[src/rtl/jtpopeye_pkg.sv]
// Shared types and defaults for the Popeye sprite DMA: state encoding,
// default source window and the registered object-RAM write record.
package jtpopeye_pkg;

  typedef enum logic [2:0] {
    ST_IDLE,
    ST_REQ,
    ST_COPY,
    ST_DRAIN,
    ST_DONE
  } dma_st_e;

  localparam logic [10:0] DMA_SRC_BASE = 11'h400;
  localparam logic [9:0]  DMA_LEN      = 10'd512;

  typedef struct packed {
    logic       we;
    logic [9:0] addr;
    logic [7:0] din;
  } obj_wr_t;

  // Source address wraps inside the 2 KB main-RAM window
  function automatic logic [10:0] dma_ram_addr(input logic [10:0] base,
                                               input logic [9:0]  cnt);
    return base + {1'b0, cnt};
  endfunction

endpackage

[src/rtl/jtpopeye_dma_fsm.sv]
// Bus-arbitration state machine and byte counter for the sprite DMA.
// All outputs are registered and advance only on cen.
module jtpopeye_dma_fsm
  import jtpopeye_pkg::*;
#(
  parameter logic [9:0] LEN = DMA_LEN
) (
  input  logic       clk,
  input  logic       rst_n,
  input  logic       cen,
  input  logic       lvbl_i,
  input  logic       dma_en_i,
  input  logic       busak_n_i,
  output dma_st_e    st_o,
  output logic [9:0] cnt_o,
  output logic       bus_req_o,
  output logic       dmcs_o,
  output logic       busy_o
);

  dma_st_e    st_q;
  logic [9:0] cnt_q;
  logic       bus_req_q;
  logic       dmcs_q;
  logic       busy_q;
  logic       lvbl_q;

  always_ff @(posedge clk or negedge rst_n) begin
    if (!rst_n) begin
      st_q      <= ST_IDLE;
      cnt_q     <= '0;
      bus_req_q <= 1'b0;
      dmcs_q    <= 1'b0;
      busy_q    <= 1'b0;
      lvbl_q    <= 1'b1;
    end else if (cen) begin
      lvbl_q <= lvbl_i;
      case (st_q)
        ST_IDLE: begin
          if (lvbl_q && !lvbl_i && dma_en_i) begin
            st_q      <= ST_REQ;
            bus_req_q <= 1'b1;
            busy_q    <= 1'b1;
          end
        end
        ST_REQ: begin
          if (!busak_n_i) begin
            st_q   <= ST_COPY;
            dmcs_q <= 1'b1;
          end
        end
        ST_COPY: begin
          // Losing the bus freezes the counter so the same address is re-read
          if (!busak_n_i) begin
            if (cnt_q == LEN - 10'd1) st_q  <= ST_DRAIN;
            else                      cnt_q <= cnt_q + 10'd1;
          end
        end
        ST_DRAIN: begin
          if (!busak_n_i) begin
            st_q      <= ST_DONE;
            bus_req_q <= 1'b0;
            dmcs_q    <= 1'b0;
            cnt_q     <= '0;
          end
        end
        ST_DONE: begin
          st_q   <= ST_IDLE;
          busy_q <= 1'b0;
        end
        default: st_q <= ST_IDLE;
      endcase
    end
  end

  assign st_o      = st_q;
  assign cnt_o     = cnt_q;
  assign bus_req_o = bus_req_q;
  assign dmcs_o    = dmcs_q;
  assign busy_o    = busy_q;

endmodule

[src/rtl/jtpopeye_dma.sv]
// Popeye sprite DMA: copies LEN bytes from main RAM into object RAM at the
// start of vertical blank while holding the Z80 off the bus.
module jtpopeye_dma
  import jtpopeye_pkg::*;
#(
  parameter logic [10:0] SRC_BASE = DMA_SRC_BASE,
  parameter logic [9:0]  LEN      = DMA_LEN
) (
  input  logic        rst_n,
  input  logic        clk,
  input  logic        cen,
  input  logic        LVBL,
  input  logic        dma_en,
  input  logic        busak_n,
  output logic        bus_req,
  output logic        DMCS,
  output logic [10:0] ram_addr,
  input  logic [7:0]  ram_dout,
  output logic [9:0]  obj_addr,
  output logic [7:0]  obj_din,
  output logic        obj_we,
  output logic        busy
);

  dma_st_e    st;
  logic [9:0] cnt;
  logic       rd;
  obj_wr_t    wr_q;
  obj_wr_t    wr_d;

  jtpopeye_dma_fsm #(
    .LEN (LEN)
  ) u_fsm (
    .clk       (clk),
    .rst_n     (rst_n),
    .cen       (cen),
    .lvbl_i    (LVBL),
    .dma_en_i  (dma_en),
    .busak_n_i (busak_n),
    .st_o      (st),
    .cnt_o     (cnt),
    .bus_req_o (bus_req),
    .dmcs_o    (DMCS),
    .busy_o    (busy)
  );

  // A read is consumed only on a cycle where the CPU is still off the bus
  assign rd = (st == ST_COPY) && !busak_n;

  always_comb begin
    wr_d    = wr_q;
    wr_d.we = rd;
    if (rd) begin
      wr_d.addr = cnt;
      wr_d.din  = ram_dout;
    end
  end

  always_ff @(posedge clk or negedge rst_n) begin
    if (!rst_n)   wr_q <= '0;
    else if (cen) wr_q <= wr_d;
  end

  assign ram_addr = dma_ram_addr(SRC_BASE, cnt);
  assign obj_we   = wr_q.we;
  assign obj_addr = wr_q.addr;
  assign obj_din  = wr_q.din;

endmodule

[config.mk]
export PLATFORM = asap7
export DESIGN_NAME = jtpopeye_dma
export DESIGN_NICKNAME = d
export VERILOG_FILES = /design/src/rtl/jtpopeye_pkg.sv /design/src/rtl/jtpopeye_dma_fsm.sv /design/src/rtl/jtpopeye_dma.sv
export SDC_FILE = /design/constraint.sdc
export NUM_CORES = 1
export LEC_CHECK = 0
export BUFFER_PORTS_ARGS = -buffer_cell BUFx3_ASAP7_75t_R
export CAP_MARGIN = 20
export CORE_AREA = 1 1 8.3 9.2
export CORNER = WC
export DETAILED_ROUTE_END_ITERATION = 12
export DIE_AREA = 0 0 9.3 10.2
export GPL_TIMING_DRIVEN = 1
export PLACE_DENSITY = 0.75
export SLEW_MARGIN = 20
export SYNTH_ARGS = -nofsm -noshare
export SYNTH_HDL_FRONTEND = slang
export SYNTH_SLANG_ARGS = --single-unit
export TNS_END_PERCENT = 30
[constraint.sdc]
# times in ps, capacitances in fF
create_clock -name clk -period 370 [get_ports clk]
set_clock_uncertainty 15 [all_clocks]
set_input_delay 18.5 -clock clk [delete_from_list [all_inputs] [get_ports clk]]
set_output_delay 18.5 -clock clk [all_outputs]
set_load 2 [all_outputs]
# --- After elaboration in Yosys (flattened, before gate mapping) ---
# Cells that the tools add are included.
totals:
  out_inout_bits: 33
  elab_cells: 54
  in_bits: 14
  ff_bits: 36
op_classes:
  mux: 16
  n_reduce_logical: 16
  eq_ne: 11
  n_addsub: 2
ops:
  columns: ["operator", "count"]
  rows:
  - ["two-way mux 10 bit", 3]
  - ["case mux 10 bit (2 select lines)", 1]
  - ["two-way mux 3 bit", 5]
  - ["case mux 3 bit (4 select lines)", 1]
  - ["adder 11 x 10 -> 11 bit, first input constant", 1]
  - ["adder 10 x 1 -> 10 bit, second input constant", 1]
  - ["equality test 10 x 9 -> 1 bit, second input constant", 1]
  - ["inequality test 2 bit, second input constant", 4]
  - ["AND reduction 4 bit", 2]
  - ["nonzero test 2 bit", 4]
  - ["equality test 3 x 2 -> 1 bit, second input constant", 2]
  - ["case mux 1 bit (2 select lines)", 3]
  - ["AND reduction 6 bit", 1]
  - ["AND reduction 5 bit", 1]
  - ["inequality test 2 x 1 -> 1 bit, second input constant", 2]
  - ["equality test 3 x 1 -> 1 bit, second input constant", 1]
  - ["equality test 3 bit, second input constant", 1]
  - ["logical AND 1 bit", 3]
  - ["logical NOT 3 bit", 1]
  - ["two-way mux 1 bit", 3]
  - ["AND reduction 3 bit", 1]
  - ["logical NOT 1 bit", 2]
  - ["AND reduction 2 bit", 1]

# --- Logic depth before layout (Yosys ltp) ---
# Gate-level depths: netlist of the first run.
logic_depth:
  depth_word: 5
  mapped_depth: 6

# --- Cells and area by module ---
# A second synthesis of the first run with hierarchy kept.
unflattened:
  cells_unflattened: 209
  area_unflattened_um2: 29.685
by_module_without_submodules:
  columns: ["mod", "area_per_inst_um2", "n_inst", "cells_per_inst", "seq_area_each_um2"]
  rows:
  - ["jtpopeye_dma_fsm", 16.300, 1, 119, 6.444]
  - ["jtpopeye_dma", 13.384, 1, 90, 7.203]

# --- Worst setup path before layout of the first run ---
# Ideal clock, no wire load.
synth_path:
  path_kind: "register -> register"
  startpoint: "reg u_fsm.cnt_q[1], in the netlist u_fsm.cnt_o[1]"
  endpoint: "reg u_fsm.cnt_q[3], in the netlist u_fsm.cnt_o[3]"
  arrival_ps: 352.7
  setup_ps: 33.0
  synth_period_minus_slack_ps: 400.7
  n_path_buf: 1
  path_slack_ps: -30.7
  path_stages_with_launch: 6
  cell_sequence: "DFFASRHQNx1 OR4x2 NOR2x1 AO211x2 AO32x1 BUFx3"
synth_between:
  elab_chain_len: 4
  word_cells_on_any_way: 7
synth_lines:
  columns: ["item", "line", "rtl"]
  rows:
  - ["from (decl)", "jtpopeye_dma_fsm.sv:22", "logic [9:0] cnt_q;"]
  - ["from (signal assigned)", "jtpopeye_dma_fsm.sv:56", "else cnt_q <= cnt_q + 10'd1;"]
  - ["adder 10 x 1 -> 10 bit", "jtpopeye_dma_fsm.sv:56", null]
  - ["two-way mux 10 bit", "jtpopeye_dma_fsm.sv:55", "if (cnt_q == LEN - 10'd1) st_q <= ST_DRAIN;"]
  - ["two-way mux 10 bit", "jtpopeye_dma_fsm.sv:54", "if (!busak_n_i) begin"]
  - ["case mux 10 bit (2 select lines)", "jtpopeye_dma_fsm.sv:38", "case (st_q)"]
# Parallel ways exist; a longest one is shown, timed or not. The select of a mux whose other input is x is not followed.
# A chain may end at the register's enable or synchronous reset.

# --- Worst setup path in the final report of the first run ---
layout_path:
  startpoint: "reg u_fsm.st_q[1], in the netlist u_fsm.st_o[1]"
  endpoint: "reg u_fsm.cnt_q[1], in the netlist u_fsm.cnt_o[1]"
layout_between:
  elab_chain_len: 3
  word_cells_on_any_way: 8
layout_lines:
  columns: ["item", "line", "rtl"]
  rows:
  - ["from (decl)", "jtpopeye_dma_fsm.sv:21", "dma_st_e st_q;"]
  - ["from (signal assigned)", "jtpopeye_dma_fsm.sv:30", "st_q <= ST_IDLE;"]
  - ["from (signal assigned)", "jtpopeye_dma_fsm.sv:41", "st_q <= ST_REQ;"]
  - ["from (signal assigned)", "jtpopeye_dma_fsm.sv:48", "st_q <= ST_COPY;"]
  - ["equality test 3 x 2 -> 1 bit", "jtpopeye_dma_fsm.sv:38", null]
  - ["inequality test 2 bit (no line) or nonzero test 2 bit (tied branches)", null, null]
  - ["AND reduction 5 bit (no line)", null, null]
# Parallel ways exist; a longest one is shown, timed or not.

==> results of run 1 <==
[placed cells by master (no fill, tap or decap), types with 8 or more instances in the layout]
| cell type | instances |
|---|---|
| TIEHIx1 | 37 |
| DFFASRHQNx1 | 36 |
| AND2x2 | 14 |
| NAND2x1 | 8 |
| BUFx2 | 54 |
| AO21x1 | 17 |
| OA21x2 | 15 |
| INVx1 | 40 |
| BUFx3 | 48 |
[per-layer routing]
layer | up-vias | share of wire | global-route usage
M1 | 879 | - | -
M2 | 1162 | 0.37 | 0.156
M3 | 127 | 0.50 | 0.162
M4 | 32 | 0.082 | 0.0240
M5 | 0 | 0.051 | 0.0285
M6 | 0 | 0 | 0
M7 | - | 0 | 0
[sequential cells by signal, summed over array words and instances, names as in the netlist]
| name | cells |
|---|---|
| obj_addr | 10 |
| u_fsm.busy_o | 1 |
| u_fsm.st_o | 3 |
| u_fsm.bus_req_o | 1 |
| obj_din | 8 |
| obj_we | 1 |
| u_fsm.lvbl_q | 1 |
| u_fsm.cnt_o | 10 |
| u_fsm.dmcs_o | 1 |
[worst max path at each step]
stage,from,to,slack [ps],cells past startpoint
3_5_place_dp,u_fsm.st_o[1]$_DFFE_PN0P_,u_fsm.cnt_o[8]$_DFFE_PN0P_,-10,5
3_3_place_gp,u_fsm.st_o[1]$_DFFE_PN0P_,u_fsm.cnt_o[6]$_DFFE_PN0P_,-5,5
5_1_grt,u_fsm.st_o[1]$_DFFE_PN0P_,u_fsm.cnt_o[1]$_DFFE_PN0P_,-15,6
2_1_floorplan,u_fsm.cnt_o[1]$_DFFE_PN0P_,u_fsm.cnt_o[1]$_DFFE_PN0P_,-24,5
6_report,u_fsm.st_o[1]$_DFFE_PN0P_,u_fsm.cnt_o[1]$_DFFE_PN0P_,-10,6
4_1_cts,u_fsm.st_o[1]$_DFFE_PN0P_,u_fsm.cnt_o[1]$_DFFE_PN0P_,-8,6
[logic make-up (layout without fill, tap and decap cells)]
| kind of cell | count (synthesis) | after routing | synth area share |
|---|---|---|---|
| compound gates | 55 | 55 | 0.230 |
| buf+inv | 50 | 152 | 0.0950 |
| flops | 36 | 36 | 0.497 |
| other cells | 1 | 37 | 0.00159 |
| simple gates | 52 | 53 | 0.177 |
[power groups by stage]
stage	Combinational [W]	Sequential [W]	Clock (W)
finish	0.000228	0.000148	0.0000528
global route	0.000239	0.000150	0.0000564
CTS	0.000225	0.000148	0.0000536
detailed placement	0.000219	0.000151	0
global placement	0.000217	0.000150	0
floorplan	0.000129	0.000154	0
[per-stage QoR]
stage	instances	cell area [um^2]	util
4_1_cts	388	39.0	0.666
2_1_floorplan	230	29.1	-
3_3_place_gp	356	36.3	0.620
3_5_place_dp	356	36.3	0.620
6_report	393	39.8	0.679
5_1_grt	393	39.8	0.679
[final cells by class]
class / instances / area [um^2] / area share
inverter: 41 / 1.81 / 0.0454
timing repair buffer: 104 / 8.79 / 0.221
sequential: 36 / 13.6 / 0.343
tie: 37 / 1.62 / 0.0407
tap: 60 / 1.75 / 0.0440
multi-input combinational: 108 / 11.5 / 0.288
clock buffer: 7 / 0.714 / 0.0180
[worst reg2reg max path, stage by stage (launching register included)]
cell         delay, ps
DFFASRHQNx1        119
BUFx6f              41
OR2x2               38
OA211x2             60
BUFx3               34
AO211x2             35
AO21x2              35
[repair_timing]
item,4_1_cts,5_1_grt
hold endpoints to repair,52,14
endpoints found under the setup margin,22,19
resized for setup,5,4
setup buffers,1,0
pin swaps,2,4
cloned,0,1
hold buffers,24,2
==> metrics.txt, run 1 <==
status complete, but fails checks; failing checks negative setup slack; final hold vios 0; Syn. warnings 1; vias in the first global route 2089; Netlist Area Pre-Place 27.5 um^2; top post-synthesis cells by area DFFASRHQNx1 (50%), INVx1 (6.4%), AO21x1 (5.7%); # diodes 0; top cell type's share of synthesized area 0.497; DP HPWL 417 um; Slowest-stage cell, CP DFFASRHQNx1; Buf/Inv on CP 2; die area 94.9 um^2; initial core utilization 0.469; CTS tree built; row count 30; count of cell types in the netlist 30; hold crit path type primary input to register; wl on M2 209 um; Post-synth ARST share 1.00; PortBufs 45; power share of the combinational group 0.532; area added between synthesis and finish 44.8%; max frequency 2630 MHz; Die Span Y 10.2 um; Critical Path Sink Type register; Worst setup SP type register; Setup CP Type register to register; worst slew pin tran 107 ps; CTS root buf BUFx2; Overflow after GRT 0; Power Total 0.000428 W; share of layout cells above drive strength 1 0.495; Layout Nets 347; fillers 339; M3 wire len 286 um; crit path DAT 437 ps; WHS Path Cells 4; Iteration-0 DRC Markers 33; Std-Cell Core Area 58.6 um^2; critical path's largest stage delay 119 ps; largest net degree at the start of global routing 37; pre-CTS setup slack -9.76 ps; fin crit share 1.03; CTS buffer count 5; M4 wire len 47 um; drt wl/cell 1.46 um; maximum clock path buffer count 2; Clk pwr share 0.123; Via density 5.60; cell taking the most area after synthesis DFFASRHQNx1; Clock transition at path regs 47 ps; Die Wd 9.30 um; Worst-Skew Late Latency 77 ps; syn avg cell area 0.142 um^2; clock sink count 36; total track usage 0.0761; Sw Ratio 0.344; internal power 0.000281 W; first-pass GRT wire length 926 um; Synth Instances 194; top_reg_cell synth DFFASRHQNx1; GPL Wtd Cong 0.510; Sw Pwr 0.000147 W; Slew headroom 0.665; Worst Hold Path EP u_fsm.busy_o$_DFFE_PN0P_; Final WS setup -9.76 ps; Critical R2R Capture u_fsm.cnt_o[1]$_DFFE_PN0P_; Sequential Power Share 0.345; worst r2r src u_fsm.st_o[1]$_DFFE_PN0P_; total negative slack -23.5 ps; PwrDens 10800 mW/mm^2; worst hold margin 7.51 ps; P_leak 448 nW; Hold Startpoint dma_en; RSZ-0062 raised after global routing true; Routed WL 572 um; Tmin final 380 ps; DRT antenna net count 0; sequential area share after synthesis 0.497; Req. time, crit path 428 ps; Worst R2R Setup Slack -10 ps; # DRC 0; count leader, synth INVx1; drt first pass iters 3; Worst VDD drop 2.41 mV; #FFs+latches synth 36; Vias 2200; final setup fails 6; IO Count 47; Cell Chain, Critical Path BUFx6f > OR2x2 > OA211x2 > BUFx3 > AO211x2 > AO21x2; CTS H-tree depth 2; Pins Over Slew Limit 0; reg2reg path depth 6; total of max-cap violations 0; CP top delay family compound AO/OA/AOI/OAI gates; crit-path max FO 5; commonest cells in the netlist INVx1 (40), DFFASRHQNx1 (36), AO21x1 (18)
No activity file was read; power rests on OpenSTA's default activity.
==> run 2: changes to the inputs <==
Settings changed: SLEW_MARGIN 20 to 15, TNS_END_PERCENT 30 to 1.
==> run 2 against run 1 <==
Net effect: the flow still finishes with violations (negative setup slack); fmax about the same; critical endpoint is now u_fsm.cnt_o[7]$_DFFE_PN0P_; total power increased by 1.4%; first-iteration DRC count decreased by 9.1%; via count increased by 0.32%.
==> metrics.txt, run 2 (synthesis results as in run 1) <==
fin cells 392; Clock transition at path regs 55 ps; initial core utilization 0.469; Iteration-0 DRC Markers 30; cell area after placement 36.3 um^2; most common cell after layout, fill and taps aside BUFx2; clock sink count 36; DP HPWL 415 um; Slew headroom 0.238; Pins Over Slew Limit 0; Via density 5.63; first-pass GRT wire length 939 um; largest net degree at the start of global routing 37; hold crit path type primary input to async pin; PortBufs 45; final hold vios 0; Std-Cell Core Area 58.6 um^2; vias in the first global route 2088; total of max-cap violations 0; Routed WL 558 um; crit-path max FO 4; maximum clock path buffer count 2; Req. time, crit path 407 ps; P_leak 447 nW; Overflow after GRT 0; Tmin final 380 ps; crit path DAT 417 ps; GPL Wtd Cong 0.506; Placed Cells 355; Layout Nets 345; CTS root buf BUFx2; # DRC 0; Power Total 0.000435 W; area added between synthesis and finish 44.2%; CTS tree built; Worst-Skew Late Latency 80 ps; drt wl/cell 1.42 um; share of layout cells above drive strength 1 0.497; Die Span Y 10.2 um; total track usage 0.0773; Critical Path Sink Type register; row count 30; fin area 39.6 um^2; Vias 2207; Worst R2R Setup Slack -10 ps; fin crit share 1.03; M3 wire len 282 um; Worst VDD drop 2.49 mV; IO Count 47; Die Wd 9.30 um; total negative slack -21.3 ps; drt first pass iters 4; status complete, but fails checks; PwrDens 11000 mW/mm^2; die area 94.9 um^2; Setup CP Type register to register; M4 wire len 48 um; worst slew pin tran 244 ps; RSZ-0062 raised after global routing true; Worst setup SP type register; # diodes 0; commonest cells after routing, fill and taps aside BUFx2 (54), BUFx3 (49), INVx1 (40); CTS H-tree depth 2; wl on M2 197 um; failing checks negative setup slack; Final WS setup -9.61 ps; DRT antenna net count 0; max frequency 2630 MHz; final setup fails 5; CTS buffer count 5; pre-CTS setup slack -5.74 ps
[run 2: cell types whose count changed in the layout (fill, tap and decap cells not counted), sizes merged]
cell | before | now
INV | 41 | 42
BUF | 111 | 110
AND4 | 8 | 7
[run 2: where the power goes]
part | switching [W] | internal (W) | total, W | leakage, nW
Clock | 0.0000313 | 0.0000300 | 0.0000613 | 15.0
Sequential | 0.0000148 | 0.000133 | 0.000148 | 80.5
Combinational | 0.000103 | 0.000122 | 0.000225 | 351
[run 2: final timing paths]
check	start	to	cells past startpoint
max in group asynchronous	rst_n	u_fsm.lvbl_q$_DFFE_PN1P_	3
worst max register to register	u_fsm.st_o[0]$_DFFE_PN0P_	u_fsm.cnt_o[7]$_DFFE_PN0P_	6
worst min register to register	obj_addr[0]$_DFFE_PN0P_	obj_addr[0]$_DFFE_PN0P_	1
worst max-delay path	u_fsm.st_o[0]$_DFFE_PN0P_	u_fsm.cnt_o[7]$_DFFE_PN0P_	6
min in group clk	cen	u_fsm.st_o[2]$_DFFE_PN0P_	5
worst min-delay path	rst_n	obj_addr[4]$_DFFE_PN0P_	3
[run 2: cell type report]
class	instances	area, um^2
multi-input combinational	107	11.3
tie	37	1.62
inverter	41	1.81
clock inverter	1	0.102
fill	315	19.0
sequential	36	13.6
tap	60	1.75
timing repair buffer	103	8.59
clock buffer	7	0.773
[run 2: repair_timing]
item | CTS | global route
pin swaps | 4 | 3
setup endpoints to repair | 14 | 17
hold endpoints to repair | 52 | 0
resized for setup | 6 | 3
hold buffers | 25 | 0
setup buffers | 4 | 0
[run 2: metal layers]
layer / vias to the layer above / share of wire / GRT usage
M7: - / 0 / 0
M3: 127 / 0.51 / 0.163
M4: 37 / 0.086 / 0.0244
M6: 0 / 0 / 0
M5: 0 / 0.054 / 0.0299
M2: 1170 / 0.35 / 0.160
M1: 873 / - / -
[run 2: critical path: stages (launching register included)]
cell and delay, ps:
DFFASRHQNx1 111, BUFx3 42, OR2x2 41, OA211x2 58
BUFx6f 32, NOR3x1 19, OA22x2 35
[run 2: per-stage QoR]
| step | utilization | hold WS (ps) |
|---|---|---|
| 6_report | 0.676 | 6.34 |
| 5_1_grt | 0.676 | 3.91 |
| 4_1_cts | 0.673 | 2.63 |
| 3_5_place_dp | 0.619 | 31.5 |
| 3_3_place_gp | 0.619 | 30.7 |
| 2_1_floorplan | - | -39.3 |
==> run 3: changes to the inputs <==
Settings changed: ABC_AREA set to 1, PLACE_DENSITY 0.75 to 0.76.
==> run 3 against run 2 <==
Net effect: the run still ends with negative setup slack unresolved; clock-buffer cell count stayed put; total power is 14% higher; global-route usage fell by 0.070 points; synthesized cell count is 3.1% higher; via count decreased by 3.2%; wire length decreased by 2.3%; register-to-register slack improved by 2 ps; first-iteration DRC count rose by 23%; critical path depth is the same; area after synthesis is 0.95% higher; sequential cell count is the same; largest cell class unchanged.
==> metrics.txt, run 3 <==
status complete, but fails checks; failing checks negative setup slack; Syn. warnings 1; GPL Wtd Cong 0.509; Critical Path Sink Type register; reg2reg path depth 6; total of max-cap violations 0; clock sink count 36; Worst setup SP type register; worst slew pin tran 245 ps; Routed WL 545 um; fin cells 396; IO Count 47; M3 wire len 277 um; Power Total 0.000496 W; M4 wire len 47 um; CTS root buf BUFx2; largest net degree at the start of global routing 37; max frequency 2650 MHz; count leader, synth INVx1; sequential area share after synthesis 0.492; DRT antenna net count 0; hold crit path type primary input to register; Worst VDD drop 2.84 mV; first-pass GRT wire length 938 um; Die Wd 9.30 um; crit-path max FO 8; CTS buffer count 5; PortBufs 45; # diodes 0; wl on M2 199 um; Req. time, crit path 400 ps; Die Span Y 10.2 um; Tmin final 378 ps; total track usage 0.0766; Setup CP Type register to register; Pins Over Slew Limit 0; drt first pass iters 2; Placed Cells 363; share of layout cells above drive strength 1 0.399; top cell type's share of synthesized area 0.492; drt wl/cell 1.38 um; maximum clock path buffer count 2; Overflow after GRT 0; most common cell after layout, fill and taps aside BUFx2; crit-path most repeated cell NAND2x2; Post-synth ARST share 1.00; Slowest-stage cell, CP DFFASRHQNx1; syn avg cell area 0.139 um^2; initial core utilization 0.473; final hold vios 0; total negative slack -48.0 ps; CTS tree built; commonest cells in the netlist INVx1 (43), DFFASRHQNx1 (36), AO21x1 (22); Netlist Area Pre-Place 27.7 um^2; Iteration-0 DRC Markers 37; P_leak 418 nW; # DRC 0; commonest cells after routing, fill and taps aside BUFx2 (55), BUFx3 (47), INVx1 (42); #FFs+latches synth 36; Worst-Skew Late Latency 76 ps; WHS Path Cells 4; PwrDens 12400 mW/mm^2; Clock transition at path regs 47 ps; Via density 5.39; Slew headroom 0.235; vias in the first global route 2145; fin crit share 1.02; area added between synthesis and finish 43.8%; die area 94.9 um^2; crit path DAT 407 ps; cell taking the most area after synthesis DFFASRHQNx1; top_reg_cell synth DFFASRHQNx1; final setup fails 9; Std-Cell Core Area 58.6 um^2; DP HPWL 405 um; count of cell types in the netlist 23; Synth Instances 200; top post-synthesis cells by area DFFASRHQNx1 (49%), AO21x1 (6.9%), INVx1 (6.8%); CTS H-tree depth 2; Cell Chain, Critical Path NAND2x2 > NOR2x2 > AND2x4 > NAND2x2 > NAND2x2 > OAI22x1; Final WS setup -7.78 ps; Vias 2136; critical path's largest stage delay 134 ps; Layout Nets 350; RSZ-0062 raised after global routing true; row count 30
-- run 3: changes by cell type in the layout (fill, tap and decap cells not counted), moves of 4 or more --
cell,change
OA21x2,-12
AO21x1,+5
OAI22x1,+4
AND2x2,-14
OAI21x1,+11
AO211x2,-5
NAND2x2,+8
OA211x2,-7
NOR2x2,+5
AND3x1,+16
AND4x1,-6
NOR2x1,+6
AOI21x1,+4
-- run 3: worst max-delay path, delay by kind of cell, from the launching register on --
family,cells,cell delay [ps]
and+or+nand+nor,5,167
AOI/OAI and AO/OA,1,29
DFF,1,134
-- run 3: kinds of logic (layout without fill, tap and decap cells) --
logic type	count (synthesis)	in the layout	synth area share
AND/OR/NAND/NOR	58	58	0.209
buffers and inverters	53	153	0.0941
AO/OA/AOI/OAI	49	49	0.186
flip-flops	36	36	0.492
XOR/XNOR	3	3	0.0174
other	1	37	0.00158
-- run 3: power by group --
part | internal (W) | leakage (nW) | switching (W) | total (W)
clock network | 0.0000250 | 11.3 | 0.0000274 | 0.0000524
registers | 0.000142 | 81.3 | 0.0000232 | 0.000166
logic | 0.000134 | 326 | 0.000143 | 0.000278
total | 0.000302 | 418 | 0.000194 | 0.000496
-- run 3: worst paths after layout --
path | startpoint | to | slack, ps
max in group asynchronous | rst_n | u_fsm.lvbl_q$_DFFE_PN1P_ | 215
min in group asynchronous | rst_n | obj_addr[7]$_DFFE_PN0P_ | 12
hold reg to reg | u_fsm.busy_o$_DFFE_PN0P_ | u_fsm.busy_o$_DFFE_PN0P_ | 68
setup / recovery | u_fsm.st_o[2]$_DFFE_PN0P_ | u_fsm.cnt_o[4]$_DFFE_PN0P_ | -8
setup reg to reg | u_fsm.st_o[2]$_DFFE_PN0P_ | u_fsm.cnt_o[4]$_DFFE_PN0P_ | -8
hold / removal | cen | u_fsm.lvbl_q$_DFFE_PN1P_ | 6
-- run 3: layout make-up --
cell class,instances,area (um^2)
clock buffers,7,0.714
tie cells,37,1.62
fillers,319,18.7
repair buffers,100,8.31
inverters,46,2.11
multi-input cells,110,11.7
well taps,60,1.75
flip-flops and latches,36,13.6
-- run 3: metrics by stage --
| stage | cell area (um^2) | utilization | hold slack [ps] | setup WS [ps] |
|---|---|---|---|---|
| floorplan | 29.3 | - | -39.3 | -23.4 |
| global placement | 36.8 | 0.628 | 38.5 | -5.07 |
| detailed placement | 36.8 | 0.628 | 38.2 | -10.2 |
| CTS | 39.6 | 0.675 | 2.05 | -7.49 |
| global route | 39.9 | 0.680 | 2.62 | -21.5 |
| finish | 39.9 | 0.680 | 6.48 | -7.78 |
-- run 3: metal layers --
| metal | GRT usage | vias up | share of wire |
|---|---|---|---|
| M1 | - | 855 | - |
| M4 | 0.0248 | 27 | 0.086 |
| M6 | 0 | 0 | 0 |
| M7 | 0 | - | 0 |
| M5 | 0.0239 | 0 | 0.037 |
| M2 | 0.159 | 1148 | 0.37 |
| M3 | 0.165 | 106 | 0.51 |
-- run 3: repair_timing --
| action | in CTS | in global routing |
|---|---|---|
| endpoints found under the setup margin | 24 | 33 |
| pin swaps | 6 | 12 |
| resized for setup | 4 | 5 |
| hold endpoints to repair | 48 | 0 |
| hold buffers | 24 | 0 |
| setup buffers | 1 | 1 |
